--- src/rtl/ulpi_tx_arbiter.sv ---
// ulpi_tx_arbiter: round-robin share of the ULPI transmit path between PHY register writes and USB packets
module ulpi_tx_arbiter #(
  parameter int NXT_TIMEOUT = 255
) (
  input  logic       CLK_USB,
  input  logic       SYS_RST,
  input  logic       DIR,
  input  logic       NXT,
  output logic       STP,
  output logic [7:0] DATA_OUT,
  input  logic       reg_req,
  input  logic [5:0] reg_addr,
  input  logic [7:0] reg_data,
  output logic       reg_ack,
  input  logic       pkt_req,
  input  logic [3:0] pkt_pid,
  input  logic [7:0] pkt_data,
  input  logic       pkt_valid,
  input  logic       pkt_last,
  output logic       pkt_ready,
  output logic       pkt_done,
  output logic       abort,
  output logic       busy
);
  typedef enum logic [2:0] {IDLE, REG_CMD, REG_DATA, PKT_CMD, PKT_DATA, STOP, WAIT_DIR} state_t;
  state_t     state_q;
  logic       dir_q, last_pkt_q, err_q, src_pkt_q;
  logic [7:0] tmo_q;
  logic       xfer, tmo_hit, grant, grant_pkt;
  assign xfer      = state_q inside {REG_CMD, REG_DATA, PKT_CMD, PKT_DATA};
  assign tmo_hit   = tmo_q == 8'(NXT_TIMEOUT - 1);
  assign grant     = !DIR && !dir_q && (reg_req || pkt_req);
  // on a tie the port that did not win last time gets the bus
  assign grant_pkt = pkt_req && (!reg_req || !last_pkt_q);
  always_ff @(posedge CLK_USB) begin
    if (SYS_RST) begin
      state_q    <= IDLE;
      dir_q      <= 1'b0;
      last_pkt_q <= 1'b1;
      err_q      <= 1'b0;
      src_pkt_q  <= 1'b0;
      tmo_q      <= 8'h00;
    end else begin
      dir_q <= DIR;
      tmo_q <= (!xfer || NXT || DIR) ? 8'h00 : tmo_q + 8'd1;
      if (xfer && DIR) state_q <= WAIT_DIR;
      else if (xfer && !NXT && tmo_hit) begin
        state_q <= STOP;
        err_q   <= 1'b1;
      end else
        case (state_q)
          IDLE: if (grant) begin
            state_q    <= grant_pkt ? PKT_CMD : REG_CMD;
            last_pkt_q <= grant_pkt;
            src_pkt_q  <= grant_pkt;
          end
          REG_CMD: if (NXT) state_q <= REG_DATA;
          REG_DATA: if (NXT) begin
            state_q <= STOP;
            err_q   <= 1'b0;
          end
          PKT_CMD: if (NXT) state_q <= PKT_DATA;
          PKT_DATA: if (NXT && (!pkt_valid || pkt_last)) begin
            state_q <= STOP;
            err_q   <= !pkt_valid;
          end
          STOP: state_q <= IDLE;
          WAIT_DIR: if (!DIR) state_q <= IDLE;
          default: state_q <= IDLE;
        endcase
    end
  end
  always_comb begin
    DATA_OUT  = DIR                  ? 8'h00 :
                state_q == REG_CMD   ? {2'b10, reg_addr} :
                state_q == REG_DATA  ? reg_data :
                state_q == PKT_CMD   ? {4'b0100, pkt_pid} :
                state_q == PKT_DATA  ? pkt_data :
                state_q == STOP      ? {8{err_q}} : 8'h00;
    STP       = state_q == STOP && !DIR;
    reg_ack   = state_q == STOP && !err_q && !src_pkt_q;
    pkt_done  = state_q == STOP && !err_q && src_pkt_q;
    pkt_ready = state_q == PKT_DATA && NXT && pkt_valid && !DIR;
    abort     = (state_q == STOP && err_q) || (xfer && DIR);
    busy      = state_q != IDLE;
  end
endmodule

--- config.mk ---
export PLATFORM = ihp-sg13g2
export DESIGN_NAME = ulpi_tx_arbiter
export DESIGN_NICKNAME = d
export VERILOG_FILES = /design/src/rtl/ulpi_tx_arbiter.sv
export SDC_FILE = /design/constraint.sdc
export NUM_CORES = 1
export LEC_CHECK = 0
export BUFFER_PORTS_ARGS = -buffer_cell sg13g2_buf_2
export CAP_MARGIN = 20
export CORE_UTILIZATION = 45
export CTS_CLUSTER_DIAMETER = 60
export DETAILED_ROUTE_END_ITERATION = 6
export PLACE_DENSITY = 0.71
export SKIP_LAST_GASP = 1
export SYNTH_ARGS = -nofsm -noshare
export SYNTH_HDL_FRONTEND = slang
export SYNTH_SLANG_ARGS = --single-unit
--- constraint.sdc ---
create_clock -name CLK_USB -period 1.35 [get_ports CLK_USB]
set_input_delay 0.135 -clock CLK_USB [delete_from_list [all_inputs] [get_ports CLK_USB]]
set_output_delay 0.135 -clock CLK_USB [all_outputs]
set_load 0.05 [all_outputs]
After elaboration in Yosys (flattened, before gate mapping)

Cells that the tools add are included.

Bits of input ports: 34
Logic and storage cells: 89
Register bits: 15
Output and inout port bits: 14

Add/subtract/negate cells: 1
Reductions and logical operators: 40
Muxes and demuxes: 20
Equality and inequality tests: 19
Bitwise logic cells: 2

Operator list:

| kind                | number |
|---|---|
| $mux 8              | 6 |
| $mux 3              | 8 |
| $pmux 3 s6          | 1 |
| $logic_and 1x1->1   | 15 |
| $ne 4x2->1 const B  | 3 |
| $reduce_and 6->1    | 2 |
| $eq 3x3->1 const B  | 3 |
| $logic_not 1->1     | 9 |
| $ne 3x2->1 const B  | 3 |
| $add 8x1->8 const B | 1 |
| $eq 8x8->1 const B  | 1 |
| $ne 4x4->1 const B  | 2 |
| $reduce_and 4->1    | 2 |
| $eq 3x2->1 const B  | 2 |
| $logic_or 1x1->1    | 6 |
| $ne 3x3->1 const B  | 2 |
| $reduce_bool 3->1   | 2 |
| $ne 4x1->1 const B  | 1 |
| $reduce_bool 4->1   | 1 |
| $reduce_or 2->1     | 2 |
| $eq 3x1->1 const B  | 1 |
| $logic_not 3->1     | 1 |
| $mux 1              | 3 |
| $ne 3x1->1 const B  | 1 |
| other kinds (3)     | 4 |

Depth between registers and ports, before layout

Gate-level depths: netlist of run 1.

Depth in word-level cells: 8
Gate-level depth with buffers: 7

Least setup slack after synthesis of run 1

Ideal clock, no wire load.

Path type: register to output
Start: register state_q[2]
End: output pkt_ready
Cell stages (with the launch flop): 5
Slack: 0.034 ns
Data required time: 1.215 ns
Path buffers: 2
Data arrival time: 1.181 ns
Path through: dfrbpq_1 -> buf_8 -> buf_1 -> inv_2 -> nor4_1

Cells in the longest elaborated chain, start to end: 4

Ends and longest elaborated chain:

| element                         | RTL line | source |
|---|---|---|
| start, declared                 | 26       | `state_t state_q;` |
| start signal, assigned          | 53       | `state_q <= grant_pkt ? PKT_CMD : REG_CMD;` |
| $eq 3x3->1                      | 83       | `pkt_ready = state_q == PKT_DATA && NXT && pkt_valid && !DIR;` |
| $logic_and 1x1->1 (3 in series) | 83       |  |
| end, declared                   | 20       | `output logic pkt_ready,` |

No other way between the ends.

Worst setup path in the final report of run 1

Start: register state_q[0]
End: output DATA_OUT[0]

Cells in the longest elaborated chain, start to end: 7
Elaborated cells on any way between the ends: 11

Ends and longest elaborated chain:

| element       | RTL line | source |
|---|---|---|
| $eq 3x3->1    | 79       | `state_q == STOP ? {8{err_q}} : 8'h00;` |
| $mux 8        | 79       |  |
| $mux 8        | 78       | `state_q == PKT_DATA ? pkt_data :` |
| $mux 8        | 77       | `state_q == PKT_CMD ? {4'b0100, pkt_pid} :` |
| $mux 8        | 76       | `state_q == REG_DATA ? reg_data :` |
| $mux 8 *      | 75       | `state_q == REG_CMD ? {2'b10, reg_addr} :` |
| $mux 8 *      | 74       | `DATA_OUT = DIR ? 8'h00 :` |
| end, declared | 10       | `output logic [7:0] DATA_OUT,` |

Mark *: on every way between the ends. The rest lies on a longest branch, timed or not.

==> impl_metrics.json, run 1 <==
{
  "synth_comb_area_leader": "simple AND/OR/NAND/NOR gates",
  "seq_area_um2": 740,
  "yosys.area_share.simple_pct": 30.1,
  "seqPwrFrac_pct": 35.8,
  "wl_per_cell_um": 21.0,
  "synth_area_um2": 2240,
  "worst-endpoint-arrival_ns": 1.14,
  "first_pass_iters": 4,
  "route.metal3.wl_mm": 2.07,
  "p_switching_w": 0.000820,
  "grt_pass1_wl_mm": 8.08,
  "io_pins": 48,
  "diodes": 0,
  "hpwlAfterDp_mm": 4.23,
  "synth_commonest_cells": "nor2_1, o21ai_1, dfrbpq_1",
  "r2r_cells": 6,
  "wl_metal4_um": 114,
  "drv_fanout": 0,
  "synth.top_cell.area_share_pct": 32.9,
  "clk_pin_slew_ns": 0.04,
  "vias_per_cell": 5.61,
  "io_buffers": 47,
  "clock_latency_ns": 0.18,
  "synthXorXnorAreaFrac_pct": 3.90,
  "path_depth": 7,
  "grt_max_degree": 9,
  "root_buffer": "buf_4",
  "layout-drive-gt1-share_pct": 27.6,
  "hold_viol": 0,
  "switching_share_pct": 39.7,
  "outcome": "complete, no violations",
  "ant_nets": 0,
  "synth-seq-cells": 15,
  "synth_area_leader_cell": "dfrbpq_1",
  "clkPwrFrac_pct": 11.5,
  "cap_viol_max_count": 0,
  "worst_pin_slew_ns": 0.238,
  "multiInputGateArea_um2": 1310,
  "cpLargestDelayFamily": "buffers and inverters",
  "min_path_cells": 2,
  "gp_congestion": 0.487,
  "startpoint_type": "register",
  "period_share_pct": 94.7,
  "synth_ff_type": "dfrbpq_1",
  "combinationalPowerShare_pct": 52.7,
  "worstPathCellList": "buf_2 -> inv_2 -> a21o_1 -> a22oi_1 -> o21ai_1 -> and2_1 -> buf_4",
  "grt_pass1_vias": 1338,
  "maxSlewHeadroom_pct": 90.5,
  "yosysSeqAreaShare_pct": 32.9,
  "path_max_fanout": 8,
  "synth_compound_area_share_pct": 19.8,
  "syn_to_final_growth_pct": 26.9,
  "finClkSkew_ns": 0.00400,
  "clockBufferDepth": 2,
  "drt_iter0_markers": 80,
  "p_int_w": 0.00125,
  "fp.coreArea_um2": 4770,
  "route.detailed.drc": 0,
  "wl_metal2_mm": 2.83,
  "die-width_um": 105,
  "synth.distinct_cells": 29,
  "layout.nets": 274,
  "synth_mux_area_share_pct": 4.06,
  "htree_levels": 2,
  "nWellTaps": 0,
  "cts_tree": "built",
  "tns_ns": 0,
  "overflow": 0,
  "powerDensity_nw_per_um2": 729,
  "fill_cells": 287,
  "syn_inst": 170,
  "path_class": "reg2out",
  "initial_core_util_pct": 46.9,
  "maxUsedRoutingLayer": "Metal4",
  "cts_setup_buffers": 0,
  "drt_wl_total_mm": 5.01,
  "cts_buffers": 5,
  "fmax_mhz": 782,
  "fin_crit_ns": 1.28,
  "grt_usage_pct": 6.44,
  "synth_area_leaders": "dfrbpq_1, o21ai_1, nor2_1, a21oi_1, nand2_1",
  "avgSynthCellArea_um2": 13.1,
  "slew_viol_final": 0,
  "critPathBufInv": 3,
  "worstHoldPathType": "in2reg",
  "vias": 1340,
  "p_leak_nw": 131,
  "finalSetupViolCount": 0,
  "critPathRequiredTime_ns": 1.22,
  "critPathSlowestCell": "dfrbpq_2",
  "end_kind": "primary output",
  "crit_path_max_incr_delay_ns": 0.22,
  "vdd_drop_max_v": 0.00606,
  "die_h_um": 105,
  "yosysMostFrequentCell": "nor2_1",
  "whs_ns": 0.125,
  "num_rows": 18,
  "cts_num_sinks": 15,
  "ys_warn_count": 1,
  "power_w": 0.00207,
  "die-area_um2": 11100,
  "antenna_found_initial": 0,
  "rsz0062_at_grt": "false"
}
## layout by cell type (no fill, tap or decap)
cell	netlist	layout
or2_1	1	1
o21ai_1	19	19
dfrbpq_2	0	3
xnor2_1	2	2
nor2b_1	7	5
a21oi_1	13	13
and2_1	10	9
nor2_2	0	1
nand2_1	14	14
a21o_1	2	2
buf_4	1	8
nand3_1	4	4
buf_2	4	48
mux2_1	5	5
inv_2	1	2
nand3b_1	1	1
and2_2	0	1
buf_1	3	9
a221oi_1	5	5
xor2_1	4	4
inv_1	9	9
nor2_1	21	20
and3_2	1	1
nand4_1	2	2
nor4_1	2	2
tiehi	1	15
nand2b_1	4	4
a22oi_1	5	5
nor2b_2	0	2
or3_1	4	4
dfrbpq_1	15	12
nor3_1	7	7
## registers in the layout (all words and copies together), names as in the netlist
signal      cells
tmo_q           8
state_q         3
dir_q           1
err_q           1
src_pkt_q       1
last_pkt_q      1
## worst paths after layout
kind                                              start             endpoint  slack, ns
worst max-delay path            state_q[0]$_SDFFE_PP0P_          DATA_OUT[0]       0.07
worst min-delay path                            SYS_RST     dir_q$_SDFF_PP0_       0.12
worst max register to register  state_q[1]$_SDFFE_PP0P_  tmo_q[5]$_SDFF_PP0_       0.21
worst min register to register      tmo_q[0]$_SDFF_PP0_  tmo_q[0]$_SDFF_PP0_       0.32
## routing by layer
metal   track usage (%)  vias up
Metal5                0        -
Metal4                0        0
Metal3             9.18       26
Metal2             17.7      596
Metal1                -      718
## area by class of cell
cell class | instances | area share (%)
Clock buffer | 5 | 2.56
Clock inverter | 1 | 0.192
Inverter | 10 | 2.05
Multi-Input combinational cell | 133 | 46.1
Sequential cell | 15 | 26.1
Tie cell | 15 | 3.84
Timing Repair Buffer | 60 | 19.2
## worst register-to-register path: stages, from the launching register on
cell and delay, ns:
dfrbpq_2 0.22, buf_4 0.13, or3_1 0.15, and3_2 0.18
nand3_1 0.08, buf_1 0.16, nor2_1 0.09
## power by group through the flow
stage,Combinational (W),Clock [W],Sequential [W]
after floorplan,0.000903,0,0.000707
after global placement,0.00102,0,0.000736
after detailed placement,0.00105,0,0.000739
after CTS,0.00106,0.000245,0.000732
after global routing,0.00118,0.000269,0.000751
final,0.00109,0.000237,0.000741
## per-stage QoR
step,utilization (%),setup WS (ns),std cells,cell area (um2)
2_1_floorplan,-,0.0345,184,2340
3_3_place_gp,57.0,0.179,233,2720
3_5_place_dp,57.0,0.144,233,2720
4_1_cts,58.8,-0.00520,239,2800
5_1_grt,59.5,0.00417,239,2840
6_report,59.5,0.0715,239,2840
## what timing repair did
action | 4_1_cts | 5_1_grt
endpoints found under the setup margin | 5 | 10
hold buffers | 0 | 0
gates resized for setup | 3 | 10
pin swaps | 0 | 0
## logic make-up after synthesis
family	Yosys count
xor gates and xnor gates	6
buffers and inverters	21
muxes	5
other	1
AOI/OAI and AO/OA	44
DFF	15
and+or+nand+nor	78
Note: power is estimated with default switching activity, not from simulation.
==> run 2, diff against run 1 <==
Settings changed: SETUP_SLACK_MARGIN from default to 0.1.
==> run 2 against run 1 <==
Against the previous run:
- wire length rose by 2.4%
- non-clock buffer count rose by 2
- cell count rose by 0.84%
- utilization rose by 2.0 points
- via count fell by 1.2%
- critical path type unchanged
- global-route usage rose by 0.076 points
- highest routed layer unchanged
- register-to-register slack barely moved
- critical endpoint is now DATA_OUT[1]
- clock power rose by 4%
- fmax rose by 4.0%
- sequential power fell by 0.7%
- sequential share of layout area fell by 0.79 points
==> impl_metrics.json, run 2 (synthesis results as in run 1) <==
{
  "drt_iter0_markers": 64,
  "clk_pin_slew_ns": 0.04,
  "initial_core_util_pct": 46.9,
  "largest_reg_flops": 8,
  "worst_pin_slew_ns": 0.205,
  "finalSetupViolCount": 0,
  "path_max_fanout": 7,
  "die-area_um2": 11100,
  "switching_share_pct": 39.3,
  "grt_usage_pct": 6.52,
  "critPathRequiredTime_ns": 1.22,
  "crit_path_max_incr_delay_ns": 0.23,
  "rsz0062_at_grt": "true",
  "die-width_um": 105,
  "grt_pass1_vias": 1289,
  "syn_to_final_growth_pct": 31.2,
  "fin_crit_ns": 1.23,
  "clkPwrFrac_pct": 11.4,
  "hold_viol": 0,
  "route.metal3.wl_mm": 2.25,
  "final_common_cell": "buf_2",
  "layout.nets": 276,
  "ant_nets": 0,
  "fmax_mhz": 814,
  "vdd_drop_max_v": 0.00734,
  "slew_viol_final": 0,
  "maxSlewHeadroom_pct": 91.8,
  "wl_per_cell_um": 21.3,
  "overflow": 0,
  "finClkSkew_ns": 0.00654,
  "p_switching_w": 0.000852,
  "combinationalPowerShare_pct": 54.7,
  "cts_tree": "built",
  "worstPathCellList": "nor2b_2 -> buf_8 -> a221oi_1 -> nor3_1 -> buf_4",
  "layout-drive-gt1-share_pct": 31.5,
  "worst-endpoint-arrival_ns": 1.09,
  "end_kind": "primary output",
  "die_h_um": 105,
  "critPathSlowestCell": "dfrbpq_2",
  "drt_wl_total_mm": 5.14,
  "route.detailed.drc": 0,
  "fill_cells": 286,
  "startpoint_type": "register",
  "diodes": 0,
  "cts_buffers": 5,
  "outcome": "complete, no violations",
  "fp.coreArea_um2": 4770,
  "cpLargestDelayFamily": "simple AND/OR/NAND/NOR gates",
  "gp_congestion": 0.493,
  "antenna_found_initial": 0,
  "nWellTaps": 0,
  "htree_levels": 2,
  "seqPwrFrac_pct": 34.0,
  "cap_viol_max_count": 0,
  "postLayoutCoreUtil_pct": 61.5,
  "p_int_w": 0.00132,
  "first_pass_iters": 4,
  "vias_per_cell": 5.49,
  "root_buffer": "buf_4",
  "cts_num_sinks": 15,
  "grt_pass1_wl_mm": 8.08,
  "io_pins": 48,
  "powerDensity_nw_per_um2": 740,
  "clockBufferDepth": 2,
  "wl_metal4_um": 29,
  "io_buffers": 47,
  "critPathBufInv": 2,
  "period_share_pct": 91.0,
  "worstHoldPathType": "in2reg",
  "hpwlAfterDp_mm": 4.21,
  "vias": 1324,
  "clock_latency_ns": 0.18,
  "num_rows": 18,
  "top_register": "tmo_q",
  "wl_metal2_mm": 2.86,
  "grt_max_degree": 9,
  "p_leak_nw": 127,
  "drv_fanout": 0,
  "cts_hold_buffers": 0,
  "layout_setup_ws_ns": 0.121,
  "place_ws_ns": 0.154,
  "tns_ns": 0,
  "path_class": "reg2out",
  "layout_common_cells": "buf_2, o21ai_1, nor2_1, tiehi, nand2_1",
  "top_regs": "tmo_q (8), state_q (3)"
}
[run 2: changes by cell type in the layout (fill, tap and decap cells not counted), sizes merged]
cell	previous run	this run
buf	65	67
[run 2: power by group through the flow]
stage	Combinational [W]	Sequential [W]	Clock, W
finish	0.00119	0.000736	0.000247
global route	0.00129	0.000745	0.000273
CTS	0.00108	0.000743	0.000252
detailed placement	0.00105	0.000741	0
global placement	0.00103	0.000738	0
floorplan	0.000907	0.000707	0
[run 2: through the flow]
step                      total power [W]  hold WS, ns  cells  area (um2)
after global placement            0.00177        0.303    231        2730
after detailed placement          0.00179        0.310    231        2730
final                             0.00217        0.125    241        2930
after floorplan                   0.00161        0.188    184        2350
after CTS                         0.00207        0.124    237        2830
after global routing              0.00230        0.134    241        2930
[run 2: worst register-to-register path: cells and delay by family (launching register included)]
kind	cells	stage delay (ns)
AOI/OAI and AO/OA	1	0.16
and+or+nand+nor	3	0.29
buffers and inverters	2	0.18
DFF	1	0.20
muxes	1	0.17
[run 2: layout make-up]
class / instances / area, um2 / share of cell area, %
timing repair buffer: 62 / 610 / 20.8
tie: 15 / 109 / 3.71
clock inverter: 1 / 5.44 / 0.186
clock buffer: 5 / 72.6 / 2.48
multi-input combinational: 133 / 1340 / 45.5
inverter: 10 / 58.1 / 1.98
sequential: 15 / 742 / 25.3
[run 2: repair_timing]
action	CTS	global route
pin swaps	0	1
gates resized for setup	10	16
endpoints found under the setup margin	12	11
setup buffers	0	4
[run 2: per-layer routing]
| metal | track usage, % | share of wire, % | up-vias |
|---|---|---|---|
| Metal1 | - | - | 720 |
| Metal2 | 16.7 | 56 | 598 |
| Metal3 | 10.2 | 44 | 6 |
| Metal4 | 0 | 0.56 | 0 |
| Metal5 | 0 | 0 | - |
[run 2: final timing paths]
path	to	depth (start not counted)	start	slack, ns
setup / recovery	DATA_OUT[1]	5	state_q[2]$_SDFFE_PP0P_	0.12
hold / removal	state_q[1]$_SDFFE_PP0P_	2	SYS_RST	0.12
setup reg to reg	state_q[0]$_SDFFE_PP0P_	7	state_q[1]$_SDFFE_PP0P_	0.22
hold reg to reg	tmo_q[0]$_SDFF_PP0_	1	tmo_q[0]$_SDFF_PP0_	0.33
==> run 3, diff against run 2 <==
Settings changed: CORE_MARGIN from default to 22.
==> run 3 against run 2 <==
Against the previous run:
- utilization is 2.4 points higher
- wire length up 7.4%
- cell count rose by 0.83%
- die area is 18% higher
- register-to-register slack worse by 0.08 ns
- largest cell class unchanged
- largest power group unchanged
==> impl_metrics.json, run 3 (synthesis results as in run 1) <==
{
  "layout-drive-gt1-share_pct": 31.7,
  "hold_viol": 0,
  "clk_pin_slew_ns": 0.04,
  "layout_common_cells": "buf_2, nor2_1, o21ai_1, tiehi, buf_4",
  "clkPwrFrac_pct": 10.6,
  "gp_congestion": 0.518,
  "cts_hold_buffers": 0,
  "critPathRequiredTime_ns": 1.22,
  "antenna_found_initial": 0,
  "worstPathCellList": "buf_8 -> nor2b_1 -> buf_2 -> nand2_2 -> nor3_1 -> buf_4",
  "first_pass_iters": 4,
  "htree_levels": 2,
  "worstHoldPathType": "in2reg",
  "vdd_drop_max_v": 0.00466,
  "cts_buffers": 5,
  "hpwlAfterDp_mm": 4.34,
  "drt_wl_total_mm": 5.51,
  "vias_per_cell": 5.57,
  "maxSlewHeadroom_pct": 92.1,
  "cts_tree": "built",
  "drt_iter0_markers": 108,
  "num_rows": 18,
  "critPathSlowestCell": "dfrbpq_2",
  "grt_max_degree": 9,
  "cap_viol_max_count": 0,
  "fmax_mhz": 817,
  "clockBufferDepth": 2,
  "root_buffer": "buf_4",
  "top_regs": "tmo_q (8), state_q (3)",
  "p_switching_w": 0.000875,
  "route.detailed.drc": 0,
  "postLayoutCoreUtil_pct": 63.9,
  "end_kind": "primary output",
  "initial_core_util_pct": 46.9,
  "period_share_pct": 90.7,
  "die-width_um": 114,
  "powerDensity_nw_per_um2": 746,
  "layout.nets": 278,
  "overflow": 0,
  "largest_reg_flops": 8,
  "worst_pin_slew_ns": 0.197,
  "drv_fanout": 0,
  "combinationalPowerShare_pct": 56.4,
  "path_class": "reg2out",
  "startpoint_type": "register",
  "outcome": "complete, no violations",
  "p_leak_nw": 127,
  "power_w": 0.00227,
  "vias": 1354,
  "crit_path_max_incr_delay_ns": 0.23,
  "finalSetupViolCount": 0,
  "nWellTaps": 0,
  "ant_nets": 0,
  "finClkSkew_ns": 0.00281,
  "final_common_cell": "buf_2",
  "top_register": "tmo_q",
  "cts_num_sinks": 15,
  "io_buffers": 47,
  "slew_viol_final": 0,
  "diodes": 0,
  "die_h_um": 114,
  "grt_usage_pct": 5.81,
  "io_pins": 48,
  "worst-endpoint-arrival_ns": 1.09,
  "seqPwrFrac_pct": 33.0,
  "tns_ns": 0,
  "syn_to_final_growth_pct": 36.3,
  "path_max_fanout": 8,
  "clock_latency_ns": 0.18,
  "switching_share_pct": 38.5,
  "p_int_w": 0.00140,
  "fin_crit_ns": 1.22,
  "grt_pass1_vias": 1350,
  "fill_cells": 255,
  "grt_pass1_wl_mm": 8.23,
  "die-area_um2": 13100,
  "fp.coreArea_um2": 4770,
  "rsz0062_at_grt": "true",
  "wl_per_cell_um": 22.7
}
-- run 3: changes by cell type in the layout (fill, tap and decap cells not counted), sizes merged --
cell,before,now
buf,67,69
-- run 3: path summary, 6_finish.rpt --
kind / to / from / slack [ns] / cells after the start
setup / recovery: pkt_done / state_q[1]$_SDFFE_PP0P_ / 0.13 / 6
hold / removal: src_pkt_q$_SDFFE_PP0P_ / SYS_RST / 0.12 / 2
setup reg to reg: err_q$_SDFFE_PP0P_ / state_q[0]$_SDFFE_PP0P_ / 0.14 / 6
hold reg to reg: tmo_q[0]$_SDFF_PP0_ / tmo_q[0]$_SDFF_PP0_ / 0.32 / 1
-- run 3: final cells by class --
cell class / count / area [um2] / area share, %
Clock buffer: 5 / 72.6 / 2.38
Clock inverter: 1 / 5.44 / 0.179
Sequential cell: 15 / 742 / 24.4
Tie cell: 15 / 109 / 3.57
Timing Repair Buffer: 64 / 717 / 23.5
Multi-Input combinational cell: 133 / 1340 / 43.9
Inverter: 10 / 63.5 / 2.08
-- run 3: power groups by stage --
stage | Combinational [W] | Clock (W) | Sequential (W)
2_1_floorplan | 0.000907 | 0 | 0.000707
3_3_place_gp | 0.00104 | 0 | 0.000735
3_5_place_dp | 0.00106 | 0 | 0.000738
4_1_cts | 0.00111 | 0.000244 | 0.000738
5_1_grt | 0.00138 | 0.000264 | 0.000757
6_report | 0.00128 | 0.000241 | 0.000751
-- run 3: worst max-delay path, delay by kind of cell, from the launching register on --
family / cells / cell delay (ns)
flip-flops: 1 / 0.23
buffers and inverters: 3 / 0.40
AND/OR/NAND/NOR: 3 / 0.28
-- run 3: per-stage QoR --
stage               std cells  hold slack, ns  setup slack [ns]  cell area [um2]
CTS                       237           0.119            0.0987             2870
floorplan                 184           0.188             0.145             2350
finish                    243           0.119             0.125             3050
detailed placement        230           0.308             0.161             2720
global route              243           0.115            0.0652             3050
global placement          230           0.307             0.183             2720
-- run 3: layer usage --
metal	track usage (%)	vias up	routed length, um
Metal5	0	-	0
Metal4	0	0	76
Metal1	-	724	-
Metal2	15.0	610	3070
Metal3	9.02	20	2370
-- run 3: timing repair --
item	in CTS	in global routing
setup buffers	1	6
pin swaps	0	4
endpoints found under the setup margin	11	16
resized for setup	17	21
